### src/rtl/cache_arbiter.sv
// Round-robin arbiter sharing one physical-memory port between the I-cache and
// D-cache. One line per transaction, with a one-cycle DONE gap so the served cache can drop its request.
module cache_arbiter #(
    parameter int LINE_W = 256,
    parameter int ADDR_W = 32
) (
    input  logic              clk,
    input  logic              rst,
    input  logic              icache_pmem_read,
    input  logic [ADDR_W-1:0] icache_pmem_address,
    output logic [LINE_W-1:0] icache_pmem_rdata,
    output logic              icache_pmem_resp,
    input  logic              dcache_pmem_read,
    input  logic              dcache_pmem_write,
    input  logic [ADDR_W-1:0] dcache_pmem_address,
    input  logic [LINE_W-1:0] dcache_pmem_wdata,
    output logic [LINE_W-1:0] dcache_pmem_rdata,
    output logic              dcache_pmem_resp,
    output logic              mem_read,
    output logic              mem_write,
    output logic [ADDR_W-1:0] mem_address,
    output logic [LINE_W-1:0] mem_wdata,
    input  logic [LINE_W-1:0] mem_rdata,
    input  logic              mem_resp,
    output logic              arb_busy
);

    typedef enum logic [1:0] {
        IDLE   = 2'd0,
        I_BUSY = 2'd1,
        D_BUSY = 2'd2,
        DONE   = 2'd3
    } state_e;

    state_e            state_q;
    logic              last_grant_q;    // 1'b0 = I-cache, 1'b1 = D-cache
    logic              mem_read_q;
    logic              mem_write_q;
    logic [ADDR_W-1:0] mem_address_q;
    logic [LINE_W-1:0] mem_wdata_q;

    logic d_req_s;
    logic grant_i_s;
    logic grant_d_s;

    // On a tie the I-cache wins only if the D-cache had the previous grant.
    assign d_req_s   = dcache_pmem_read | dcache_pmem_write;
    assign grant_i_s = icache_pmem_read & (~d_req_s | last_grant_q);
    assign grant_d_s = d_req_s & ~grant_i_s;

    // Arbitration FSM; the memory request registers change only on grant and on completion.
    always_ff @(posedge clk) begin
        if (rst) begin
            state_q       <= IDLE;
            last_grant_q  <= 1'b1;
            mem_read_q    <= 1'b0;
            mem_write_q   <= 1'b0;
            mem_address_q <= {ADDR_W{1'b0}};
            mem_wdata_q   <= {LINE_W{1'b0}};
        end else begin
            case (state_q)
                IDLE: begin
                    if (grant_i_s) begin
                        state_q       <= I_BUSY;
                        last_grant_q  <= 1'b0;
                        mem_read_q    <= 1'b1;
                        mem_write_q   <= 1'b0;
                        mem_address_q <= icache_pmem_address;
                    end else if (grant_d_s) begin
                        // A write-back beats a simultaneous fill from the same cache.
                        state_q       <= D_BUSY;
                        last_grant_q  <= 1'b1;
                        mem_read_q    <= ~dcache_pmem_write;
                        mem_write_q   <= dcache_pmem_write;
                        mem_address_q <= dcache_pmem_address;
                        if (dcache_pmem_write) begin
                            mem_wdata_q <= dcache_pmem_wdata;
                        end else begin
                            mem_wdata_q <= mem_wdata_q;
                        end
                    end else begin
                        state_q <= IDLE;
                    end
                end
                I_BUSY, D_BUSY: begin
                    if (mem_resp) begin
                        state_q     <= DONE;
                        mem_read_q  <= 1'b0;
                        mem_write_q <= 1'b0;
                    end else begin
                        state_q <= state_q;
                    end
                end
                DONE: begin
                    state_q <= IDLE;
                end
                default: begin
                    state_q     <= IDLE;
                    mem_read_q  <= 1'b0;
                    mem_write_q <= 1'b0;
                end
            endcase
        end
    end

    // Completion pulses are suppressed while reset abandons the in-flight transaction.
    assign icache_pmem_resp  = (state_q == I_BUSY) & mem_resp & ~rst;
    assign dcache_pmem_resp  = (state_q == D_BUSY) & mem_resp & ~rst;
    assign icache_pmem_rdata = mem_rdata;
    assign dcache_pmem_rdata = mem_rdata;

    assign mem_read    = mem_read_q;
    assign mem_write   = mem_write_q;
    assign mem_address = mem_address_q;
    assign mem_wdata   = mem_wdata_q;
    assign arb_busy    = (state_q != IDLE);

endmodule

### config.mk
export PLATFORM = ihp-sg13g2
export DESIGN_NAME = cache_arbiter
export DESIGN_NICKNAME = d
export VERILOG_FILES = /design/src/rtl/cache_arbiter.sv
export SDC_FILE = /design/constraint.sdc
export NUM_CORES = 1
export LEC_CHECK = 0
export BUFFER_PORTS_ARGS = -buffer_cell sg13g2_buf_2
export CAP_MARGIN = 20
export CORE_AREA = 20 20 448 451
export CTS_CLUSTER_SIZE = 4
export DETAILED_ROUTE_END_ITERATION = 8
export DIE_AREA = 0 0 468 471
export PLACE_DENSITY = 0.44
export SETUP_SLACK_MARGIN = 0.5
export SYNTH_ARGS = -nofsm -noshare
export SYNTH_HDL_FRONTEND = slang
export SYNTH_SLANG_ARGS = --single-unit
### constraint.sdc
create_clock -name clk -period 1.36 [get_ports clk]
set_clock_uncertainty 0.15 [all_clocks]
set_input_delay 0.272 -clock clk [delete_from_list [all_inputs] [get_ports clk]]
set_output_delay 0.272 -clock clk [all_outputs]
set_load 0.02 [all_outputs]
Word level (Yosys, flattened, before mapping). Index checks and enable logic that the tools add are counted.

Muxes and demuxes: 15. Div/mod/pow operators: 0. Eq/ne operators: 5. Shift operators: 0. Bitwise logic cells: 12. $mul: 0. $add $sub $neg: 0. Reductions and logical operators: 8. $lt $le $gt $ge: 0.

Operator list (number): $mux W32 (2); $mux W1 (7); $and A1 B1 Y1 (6); $mux W2 (3); $pmux W2 S3 (1); $reduce_bool A2 Y1 (3); $eq A2 B2 Y1 const B (2); $not A1 Y1 (4); $pmux W1 S2 (2); $reduce_and A4 Y1 (1); $ne A3 B3 Y1 const B (1); $reduce_and A3 Y1 (1); $eq A2 B1 Y1 const B (1); $logic_not A2 Y1 (1); $ne A2 B2 Y1 const B (1); $or A1 B1 Y1 (2); $reduce_and A2 Y1 (1); $reduce_or A2 Y1 (1).

Input port bits: 582. Bits in read-only memories: 0. Memories kept: 0. Bits in latches: 0. Memory bits (writable): 0. Flip-flop bits (word level): 293. Word-level logic and storage cells: 46.

Logic depth before layout (Yosys ltp). Gate-level depths: netlist (run 1).

Depth in word-level cells: 9. Gate-level depth with buffers: 8. Gate-level depth less buffers: 5.

Worst setup path after synthesis (run 1). Ideal clock, no wire load.

Path type: in2out. Start point: input port rst. End point: output port icache_pmem_resp. Arrival: 0.768 ns. Slack: 0.170 ns. Required time: 0.938 ns. Stages on the path: 4. Path buffers: 2. Cells stage by stage: buf_8 -> inv_1 -> buf_2 -> and3_1.

Cells in the longest elaborated chain, start to end: 2.

Ends and longest elaborated chain: from (decl) (line 8) `input logic rst,`; $not A1 Y1 (line 107) `assign icache_pmem_resp = (state_q == I_BUSY) & mem_resp & ~rst;`; $and A1 B1 Y1 (line 107); to (decl) (line 12) `output logic icache_pmem_resp,`.

Every way passes these cells.

Worst setup path after layout (run 1).
Start point: register state_q[1]. End point: register mem_wdata_q[43], in the netlist mem_wdata[43].

Cells in the longest elaborated chain, start to end: 2.

Ends and longest elaborated chain: from (decl) (line 35) `state_e state_q;`; from (signal assigned) (line 91) `state_q <= state_q;`; $logic_not A2 Y1 (line 61) `case (state_q)`; $reduce_and A4 Y1 (no source line); to (signal assigned) (line 59) `mem_wdata_q <= {LINE_W{1'b0}};`; to (signal assigned) (line 77) `mem_wdata_q <= dcache_pmem_wdata;`; to (signal assigned) (line 79) `mem_wdata_q <= mem_wdata_q;`; to (decl) (line 40) `logic [LINE_W-1:0] mem_wdata_q;`.

Every way passes these cells. A chain may end at the register's enable or synchronous reset.

==> results of run 1 <==
==> per-stage QoR <==
step                      setup TNS (ns)  total power, mW
final                              -1.09             34.3
after detailed placement          -16.11             16.5
after CTS                         -0.339             32.9
after floorplan                        0             15.8
after global placement            -12.06             16.5
after global routing              -15.03             35.4
==> where the power goes <==
| group | internal (mW) | switching, mW |
|---|---|---|
| Combinational | 4.25 | 2.65 |
| Sequential | 12.7 | 0.363 |
| Clock | 10.3 | 3.98 |
| Total | 27.3 | 6.99 |
==> placed cells by master (no fill, tap or decap), types with 27 or more instances in the layout <==
cell type      instances
a21oi_1               59
a21oi_2              261
a22oi_1               27
buf_1                208
buf_16               219
buf_2                367
buf_8                355
dfrbpq_2             292
dlygate4sd3_1        321
nand2_1              172
nand2_2              343
nand2b_1              28
o21ai_1               35
tiehi                293
==> registers in the layout, indices dropped and copies added (netlist names) <==
register      cells
mem_write         1
mem_read          1
state_q           2
mem_wdata       256
mem_address      32
last_grant_q      1
==> cell usage after synthesis <==
master / n
a21oi_1: 119
a21oi_2: 201
a221oi_1: 5
a22oi_1: 27
and2_1: 1
and3_1: 2
and3_2: 1
buf_1: 544
buf_16: 30
buf_2: 9
buf_4: 6
buf_8: 34
dfrbpq_1: 293
inv_1: 2
inv_2: 1
inv_8: 1
mux2_1: 1
nand2_1: 283
nand2_2: 232
nand2b_1: 28
nand3_1: 1
nand3b_1: 1
nor2_1: 1
nor2_2: 3
nor2b_1: 7
nor3_1: 1
o21ai_1: 35
or2_1: 1
tiehi: 1
==> layout make-up <==
class / instances / area (µm²) / share of cell area
Timing Repair Buffer: 1386 / 24200 / 0.431
Sequential cell: 293 / 14900 / 0.265
Multi-Input combinational cell: 950 / 10500 / 0.186
Clock buffer: 100 / 4420 / 0.0787
Tie cell: 293 / 2130 / 0.0379
Inverter: 4 / 50.8 / 0.000905
Clock inverter: 2 / 12.7 / 0.000226
==> worst max-delay path: stages (launching register included) <==
cell and delay [ns]:
dfrbpq_2 0.18, buf_2 0.08, nor2_2 0.10, and3_2 0.24, buf_16 0.13, buf_16 0.08, buf_16 0.06, buf_16 0.07
buf_16 0.07, buf_8 0.07, nand2_2 0.05, a21oi_2 0.07
==> per-layer routing <==
metal   up-vias  wire, µm  track usage
Metal1     7814         -            -
Metal2     7261     56400        0.133
Metal4       72      2730      0.00508
Metal3      307     64600        0.135
Metal5        -      3750      0.00787
==> how the worst min path moves through the flow <==
stage	depth (start not counted)	slack, ns	endpoint	start
after floorplan	2	0.19	mem_wdata[214]$_SDFFE_PP0P_	mem_wdata[214]$_SDFFE_PP0P_
after global placement	2	0.13	mem_wdata[11]$_SDFFE_PP0P_	mem_wdata[11]$_SDFFE_PP0P_
after detailed placement	2	0.14	mem_wdata[11]$_SDFFE_PP0P_	mem_wdata[11]$_SDFFE_PP0P_
after CTS	3	-0.0003	state_q[0]$_SDFFE_PP0P_	mem_resp
after global routing	3	0.003	state_q[0]$_SDFFE_PP0P_	mem_resp
final	3	0.10	state_q[0]$_SDFFE_PP0P_	mem_resp
==> timing repair <==
item                       in CTS  in global routing
gates cloned                    0                  0
setup endpoints to repair     586                586
hold endpoints to repair      288                  1
resized for setup             487                751
setup buffers                  76                145
pin swaps                      26                 82
hold buffers                  320                  1
==> kinds of logic (layout without fill, tap and decap cells) <==
family                 Yosys count  in the layout  synth area share
AOI/OAI and AO/OA              387            387             0.154
buffers and inverters          627           1492             0.208
DFF                            293            293             0.472
muxes                            1              1          0.000597
other                            1            293          0.000239
and+or+nand+nor                562            562             0.165
==> reports/qor.csv, run 1 <==
metric,value,unit
initial_core_util,0.166,
root_buffer,buf_16,
cts_max_path_buffers,3,
reg2reg_from,state_q[1]$_SDFFE_PP0P_,
hold_class,in2reg,
h-tree-depth,4,
dieArea,220000,µm²
postSynthAreaPerCell,16.2,µm²
rsz0062_at_grt,yes,
grt_antenna_before_repair,2,
worstMarginPinSlew,0.276,ns
drive_above_1_share,0.617,
detail-route-antenna-nets,0,
setup_ws,-0.0867,ns
dp_cells,2384,
ys_warn_count,1,
clock_latency,0.34,ns
synth.top_cells.by_area,"dfrbpq_1 47%, buf_1 13%, a21oi_2 9.6%, nand2_2 8.3%, nand2_1 6.8%",
synth-seq-cells,293,
critPathMaxFanout,8,
synth.distinct_cells,29,
path_class,reg2reg,
area_growth,84.7,%
fp.dieH,471,µm
fin_crit,1.45,ns
cts_made_buffers,91,
first_global_vias,17100,
post_dp_cell_area,34900,µm²
worst_hold_slack,0.104,ns
maxCapViolations,0,
slew-limit-headroom,0.890,
startpoint_type,flip-flop,
reg2reg_depth,11,
end_kind,flip-flop,
wl_per_cell,42.1,µm
stdcell_count,3028,
finalCritPeriodShare,1.06,
grt_max_degree,17,
crit_path_end,mem_wdata[43]$_SDFFE_PP0P_,
required,1.43,ns
synth_top_area_cell,dfrbpq_1,
drt_iter0_drc,608,
remaining_drc_errors,0,
setup_viol,56,
place_ws,-0.316,ns
nWellTaps,0,
grt_pass1_wl,163000,µm
wl,127000,µm
dr.pass1.iters,4,
peakVddDrop,17.4,mV
setup.worst_path.start,state_q[1]$_SDFFE_PP0P_,
hold_violations,0,
syn-instance-count,1871,
fill_cells,11700,
core,183000,µm²
leakage,8650,nW
utilization,0.307,
seq_area_frac_synth,0.472,
synth.cell_area,30400,µm²
clock-sinks,293,
r2r_setup_slack,-0.09,ns
power.density,611,nW/µm²
port_buffers,618,
design_area,56200,µm²
cts_tree,done,
grt.overflow.total,0,
n_antenna_cell,0,
die_x,468,µm
status,"finished, violations left",
routabilityCongestion,0.609,
grtUsageTotal,0.0705,
maxSlewViolCount,0,
violations,"max-fanout violations, negative setup slack",
via_count,15500,
ios,1387,
critPathArrivalTime,1.52,ns
dp_hpwl,102000,µm
synth_top_cell_area_share,0.472,
layout.nets,3601,
timing.rr.end,mem_wdata[43]$_SDFFE_PP0P_,
max_freq,691,MHz
drv_fanout,1,
clk_pin_slew,0.02,ns
via_per_inst,5.10,
row_count,113,
Power figures use the tool's default switching activity.
==> run 2: changes to the inputs <==
==> config.mk (replaced) <==
export PLATFORM = ihp-sg13g2
export DESIGN_NAME = cache_arbiter
export DESIGN_NICKNAME = d
export VERILOG_FILES = /design/src/rtl/cache_arbiter.sv
export SDC_FILE = /design/constraint.sdc
export NUM_CORES = 1
export LEC_CHECK = 0
export CAP_MARGIN = 20
export CORE_AREA = 20 20 453 456
export CTS_CLUSTER_SIZE = 4
export DETAILED_ROUTE_END_ITERATION = 8
export DIE_AREA = 0 0 473 476
export DONT_BUFFER_PORTS = 1
export PLACE_DENSITY = 0.35
export SETUP_SLACK_MARGIN = 0.5
export SYNTH_ARGS = -nofsm -noshare
export SYNTH_HDL_FRONTEND = slang
export SYNTH_SLANG_ARGS = --single-unit
==> constraint.sdc (replaced) <==
create_clock -name clk -period 1.7 [get_ports clk]
set_clock_uncertainty 0.15 [all_clocks]
set_input_delay 0.34 -clock clk [delete_from_list [all_inputs] [get_ports clk]]
set_output_delay 0.34 -clock clk [all_outputs]
set_load 0.02 [all_outputs]
==> run 2 against run 1 <==
Against the previous run:
- the flow now stops in 5_2_route
- synthesized area unchanged
- global-route usage decreased by 0.53 points
- synthesized cell count unchanged
==> reports/qor.csv, run 2 <==
metric,value,unit
tool.error,[ERROR DRT-0255] Maze Route cannot find path of net mem_rdata[9] in worker of routeBox ( 151200 453600 ) ( 201600 476000 ).,
fp.dieH,476,µm
grt.overflow.total,0,
synth_top_cell_area_share,0.472,
synth.cell_area,30400,µm²
initial_core_util,0.163,
die_x,473,µm
clock-sinks,293,
endpoint_type,primary output,
syn-instance-count,1871,
post_dp_cell_area,27700,µm²
grt_antenna_before_repair,16,
cts_max_path_buffers,3,
postSynthAreaPerCell,16.2,µm²
synth-seq-cells,293,
first_global_vias,13900,
grt_max_degree,261,
row_count,114,
h-tree-depth,4,
synth_most_common_cell,buf_1,
root_buffer,buf_16,
port_buffers,0,
lastStage,5_2_route,
grtUsageTotal,0.0652,
dp_hpwl,94600,µm
seq_area_frac_synth,0.472,
ys_warn_count,1,
cts_made_buffers,91,
routabilityCongestion,0.584,
ios,1387,
synth.distinct_cells,29,
synth.top_cells.by_area,"dfrbpq_1 47%, buf_1 13%, a21oi_2 9.6%, nand2_2 8.3%, nand2_1 6.8%",
status,stopped before the end,
worst_endpoint,icache_pmem_resp,
grt_pass1_wl,151000,µm
synth_top_area_cell,dfrbpq_1,
yosys_most_used_dff,dfrbpq_1,
synth.top_cells.by_count,"544 x buf_1, 293 x dfrbpq_1, 283 x nand2_1, 232 x nand2_2, 201 x a21oi_2",
-- run 2: cell counts after synthesis --
No cell type changed its count.
-- run 2: cells by family after synthesis --
kind of cell | after synthesis | share of synthesized area
buf+inv | 627 | 0.208
simple gates | 562 | 0.165
compound gates | 387 | 0.154
flops | 293 | 0.472
mux | 1 | 0.000597
other cells | 1 | 0.000239
-- run 2: per-stage QoR --
| step | setup WS [ns] | TNS (ns) | std cells |
|---|---|---|---|
| floorplan | 0.479 | 0 | 2163 |
| global placement | 0.0743 | 0 | 1680 |
| detailed placement | -0.0188 | -0.0284 | 1680 |
| CTS | 0.241 | 0 | 2148 |
| global route | -0.385 | -1.85 | 2184 |
-- run 2: what timing repair did --
action,CTS,global route
pin swaps,88,104
hold endpoints to repair,289,28
setup endpoints to repair,446,488
resized for setup,584,250
hold buffers,321,3
setup buffers,48,31
-- run 2: metal layers --
metal / track usage
Metal2: 0.126
Metal4: 0.00765
Metal5: 0.00509
Metal3: 0.122
==> run 3: changes to the inputs <==
==> config.mk (replaced) <==
export PLATFORM = ihp-sg13g2
export DESIGN_NAME = cache_arbiter
export DESIGN_NICKNAME = d
export VERILOG_FILES = /design/src/rtl/cache_arbiter.sv
export SDC_FILE = /design/constraint.sdc
export NUM_CORES = 1
export LEC_CHECK = 0
export CAP_MARGIN = 20
export CORE_AREA = 20 20 451 454
export DETAILED_ROUTE_END_ITERATION = 8
export DIE_AREA = 0 0 471 474
export DONT_BUFFER_PORTS = 1
export PLACE_DENSITY_LB_ADDON = 0.15
export SYNTH_ARGS = -nofsm -noshare
export SYNTH_HDL_FRONTEND = slang
export SYNTH_SLANG_ARGS = --single-unit
==> run 3 against run 2 <==
Against the previous run:
- the run now ends clean
- global-route usage down 0.18 points
==> reports/qor.csv, run 3 (synthesized netlist as in run 1, its figures left out) <==
metric,value,unit
path_delay_family,buffers and inverters,
status,finished clean,
drv_fanout,0,
path_class,reg2reg,
dp_hpwl,93500,µm
fin_crit,1.59,ns
cts_made_buffers,46,
slew-limit-headroom,0.785,
startpoint_type,flip-flop,
core,186000,µm²
setup_viol,0,
post_dp_cell_area,27700,µm²
maxSlewViolCount,0,
critPathArrivalTime,1.61,ns
design_area,35500,µm²
dieArea,223000,µm²
via_per_inst,5.88,
critPathMaxFanout,8,
worstMarginPinSlew,0.540,ns
utilization,0.191,
clock-sinks,293,
cp.buffers_inverters,4,
hold_violations,0,
p_clk_frac,0.343,
clock_latency,0.29,ns
finalCritPeriodShare,0.933,
dr.pass1.iters,4,
layout.nets,2639,
first_global_vias,13300,
port_buffers,0,
h-tree-depth,3,
end_kind,flip-flop,
total_power,19.4,mW
drt_iter0_drc,494,
combPwrFrac,0.105,
clk_pin_slew,0.03,ns
largest_register_ffs,256,
peakVddDrop,7.24,mV
grt_pass1_wl,145000,µm
grt_antenna_before_repair,14,
netSwitchingPower,4.15,mW
wl,113000,µm
cts_max_path_buffers,3,
initial_core_util,0.164,
die_x,471,µm
root_buffer,buf_16,
detail-route-antenna-nets,0,
seqPwrFrac,0.552,
row_count,114,
power.density,548,nW/µm²
rsz0062_at_grt,yes,
hold_class,in2reg,
highest_layer,Metal5,
maxCapViolations,0,
p_sw_frac,0.214,
final_common_cell,dlygate4sd3_1,
remaining_drc_errors,0,
fp.dieH,474,µm
routabilityCongestion,0.590,
drive_above_1_share,0.268,
dr_wl_metal3,60000,µm
wl_per_cell,54.9,µm
wl_metal2,48900,µm
most-common-layout-cells,"320 x dlygate4sd3_1, 293 x dfrbpq_1, 293 x tiehi, 283 x nand2_1, 232 x nand2_2",
p_int,15.3,mW
grt.overflow.total,0,
via_count,12100,
ios,1387,
grt_max_degree,261,
finalSetupTns,0,ns
area_growth,16.6,%
required,1.73,ns
leakage,9610,nW
crit_slowest_cell,dlygate4sd3_1,
metal4_length,2140,µm
grtUsageTotal,0.0634,
path_cells,"nor2_2, inv_2, a21oi_2, buf_4, buf_2, o21ai_1, a21oi_1, dlygate4sd3_1",
max_stage_delay,0.38,ns
max_freq,630,MHz
cts_tree,done,
nWellTaps,0,
[run 3: power groups by stage]
| stage | clock [mW] | combinational [mW] | sequential (mW) |
|---|---|---|---|
| 6_report | 6.66 | 2.05 | 10.7 |
| 2_1_floorplan | 0 | 2.11 | 10.5 |
| 5_1_grt | 7.12 | 2.29 | 10.8 |
| 3_3_place_gp | 0 | 1.45 | 10.8 |
| 3_5_place_dp | 0 | 1.46 | 10.8 |
| 4_1_cts | 6.83 | 2.04 | 10.7 |
[run 3: per-layer routing]
| metal | vias to the layer above | global-route usage |
|---|---|---|
| Metal2 | 5829 | 0.122 |
| Metal1 | 5847 | - |
| Metal4 | 66 | 0.00449 |
| Metal3 | 369 | 0.122 |
| Metal5 | - | 0.00391 |
[run 3: path summary, 6_finish.rpt]
| path | from | endpoint | slack, ns | cells past startpoint |
|---|---|---|---|---|
| max | state_q[1]$_SDFFE_PP0P_ | mem_address[2]$_SDFFE_PP0P_ | 0.11 | 8 |
| max reg2reg | state_q[1]$_SDFFE_PP0P_ | mem_address[2]$_SDFFE_PP0P_ | 0.11 | 8 |
| min reg2reg | mem_wdata[235]$_SDFFE_PP0P_ | mem_wdata[235]$_SDFFE_PP0P_ | 0.22 | 2 |
| min | rst | mem_wdata[9]$_SDFFE_PP0P_ | 0.02 | 1 |
[run 3: timing repair]
item,4_1_cts,5_1_grt
hold buffers,318,5
pin swaps,0,4
gates cloned,0,0
setup endpoints to repair,2,53
endpoints found under the hold margin,288,6
gates resized for setup,2,23
setup buffers,0,6
[run 3: layout make-up]
| cell class | instances | area [µm²] |
|---|---|---|
| Sequential cell | 293 | 14400 |
| Timing Repair Buffer | 469 | 6920 |
| Inverter | 4 | 65.3 |
| Clock buffer | 50 | 2250 |
| Fill cell | 13100 | 150000 |
| Antenna cell | 1 | 5.44 |
| Tie cell | 293 | 2130 |
| Multi-Input combinational cell | 950 | 9730 |
[run 3: metrics by stage]
step | instances | hold slack, ns | setup slack [ns]
floorplan | 2163 | 0.185 | 0.374
global placement | 1682 | 0.216 | -0.143
detailed placement | 1683 | 0.219 | -0.0765
CTS | 2051 | -0.0242 | 0.00337
global route | 2059 | 0.00149 | -0.631
finish | 2060 | 0.0230 | 0.113
==> run 4: changes to the inputs <==
--- a/config.mk
+++ b/config.mk
@@ -6,9 +6,9 @@
 export NUM_CORES = 1
 export LEC_CHECK = 0
 export CAP_MARGIN = 20
-export CORE_AREA = 20 20 451 454
+export CORE_AREA = 20 20 459 462
 export DETAILED_ROUTE_END_ITERATION = 8
-export DIE_AREA = 0 0 471 474
+export DIE_AREA = 0 0 479 482
 export DONT_BUFFER_PORTS = 1
 export PLACE_DENSITY_LB_ADDON = 0.15
 export SYNTH_ARGS = -nofsm -noshare
==> run 4 against run 3 <==
Against the previous run:
- the run now ends with negative hold slack unresolved
- worst setup slack improved by 0.068 ns
- sequential power about the same
- maximum frequency rose by 4.5%
- global-route usage down 0.053 points
- first-iteration DRC count is 14% higher
- critical endpoint is now mem_wdata[58]$_SDFFE_PP0P_
- largest cell class unchanged
- highest routed layer unchanged
==> reports/qor.csv, run 4 (synthesized netlist as in run 1, its figures left out) <==
metric,value,unit
status,"finished, violations left",
violations,negative hold slack,
drv_fanout,0,
design_area,34500,µm²
path_class,reg2reg,
fill_cells,13700,
seqPwrFrac,0.557,
ios,1387,
fp.dieH,482,µm
dieArea,231000,µm²
n_antenna_cell,0,
crit_slowest_cell,and3_2,
clk_pin_slew,0.03,ns
setup_viol,0,
max_freq,658,MHz
fin_crit,1.52,ns
post_dp_cell_area,27700,µm²
port_buffers,0,
clock-sinks,293,
metal4_length,4770,µm
power.density,558,nW/µm²
rsz0062_at_grt,no,
highest_layer,Metal5,
setup_ws,0.181,ns
utilization,0.180,
routabilityCongestion,0.606,
drive_above_1_share,0.270,
worstMarginPinSlew,0.400,ns
grt_antenna_before_repair,16,
grtUsageTotal,0.0628,
slew-limit-headroom,0.840,
hold_violations,1,
remaining_drc_errors,0,
regArea,14400,µm²
initial_core_util,0.158,
root_buffer,buf_16,
p_clk_frac,0.344,
leakage,10100,nW
path_delay_family,buffers and inverters,
p_int,15.1,mW
wl,116000,µm
dr_wl_metal3,62900,µm
nWellTaps,0,
most-common-layout-cells,"293 x dfrbpq_1, 293 x tiehi, 283 x nand2_1, 278 x dlygate4sd3_1, 232 x nand2_2",
max_stage_delay,0.28,ns
wl_metal2,48600,µm
grt.overflow.total,0,
core,192000,µm²
combPwrFrac,0.100,
grt_pass1_wl,147000,µm
required,1.70,ns
peakVddDrop,8.28,mV
multi_input_area,9720,µm²
dr.pass1.iters,4,
detail-route-antenna-nets,0,
total_power,19.3,mW
dp_hpwl,96900,µm
netSwitchingPower,4.16,mW
via_count,12000,
startpoint_type,flip-flop,
path_cells,"nor2_2, and3_2, buf_4, buf_4, buf_2, nand2_2, a21oi_2",
die_x,479,µm
cts_made_buffers,46,
h-tree-depth,3,
layout.nets,2599,
hold_class,in2reg,
p_sw_frac,0.216,
critPathMaxFanout,8,
clock_latency,0.29,ns
area_growth,13.6,%
drt_iter0_drc,561,
critPathArrivalTime,1.52,ns
end_kind,flip-flop,
finalCritPeriodShare,0.893,
cts_max_path_buffers,3,
grt_max_degree,260,
cts_tree,done,
largest_register_ffs,256,
cpMostUsedCell,buf_4,
row_count,116,
first_global_vias,12900,
place_ws,-0.185,ns
worst_hold_slack,-0.00735,ns
maxCapViolations,0,
maxSlewViolCount,0,
cp.buffers_inverters,3,
wl_per_cell,57.7,µm
via_per_inst,5.92,
-- run 4: changes by cell type in the layout (fill, tap and decap cells not counted), sizes merged --
| cell | before | now |
|---|---|---|
| inv | 4 | 6 |
| buf | 199 | 200 |
| antennanp | 1 | 0 |
| dlygate4sd3 | 320 | 278 |
-- run 4: layout make-up --
type,count,area share
clock buffer,49,0.0644
timing repair buffer,429,0.175
tie,293,0.0616
sequential,293,0.416
multi-input combinational,950,0.282
clock inverter,2,0.000368
inverter,4,0.00189
-- run 4: repair_timing --
action	in CTS	in global routing
hold buffers	256	22
pin swaps	0	1
setup buffers	0	1
endpoints found under the setup margin	1	15
resized for setup	1	4
endpoints found under the hold margin	253	27
cloned	0	0
-- run 4: through the flow --
| step | hold slack (ns) | instances | TNS, ns |
|---|---|---|---|
| after global routing | -0.00523 | 2020 | 0 |
| after detailed placement | 0.216 | 1691 | -2.54 |
| after floorplan | 0.185 | 2163 | 0 |
| after global placement | 0.215 | 1690 | -3.73 |
| final | -0.00735 | 2020 | 0 |
| after CTS | 0.000513 | 1998 | 0 |
-- run 4: path summary, 6_finish.rpt --
check,start,to,slack [ns],cells past startpoint
max,state_q[1]$_SDFFE_PP0P_,mem_wdata[58]$_SDFFE_PP0P_,0.18,7
min,rst,mem_wdata[76]$_SDFFE_PP0P_,-0.007,1
max reg2reg,state_q[1]$_SDFFE_PP0P_,mem_wdata[58]$_SDFFE_PP0P_,0.18,7
min reg2reg,mem_wdata[220]$_SDFFE_PP0P_,mem_wdata[220]$_SDFFE_PP0P_,0.22,2
-- run 4: worst reg2reg max path, delay by kind of cell (launching register included) --
family | cells | stage delay, ns
AOI/OAI and AO/OA | 1 | 0.06
buffers and inverters | 3 | 0.48
DFF | 1 | 0.21
and+or+nand+nor | 3 | 0.46
-- run 4: power by group through the flow --
stage / combinational (mW) / sequential, mW / clock [mW]
floorplan: 2.11 / 10.5 / 0
global placement: 1.45 / 10.9 / 0
detailed placement: 1.46 / 10.9 / 0
CTS: 1.91 / 10.8 / 6.83
global route: 2.14 / 10.8 / 7.10
finish: 1.92 / 10.7 / 6.63
-- run 4: layer usage --
| metal | up-vias | GRT usage |
|---|---|---|
| Metal1 | 5763 | - |
| Metal2 | 5777 | 0.118 |
| Metal5 | - | 0.000146 |
| Metal4 | 34 | 0.00897 |
| Metal3 | 388 | 0.124 |
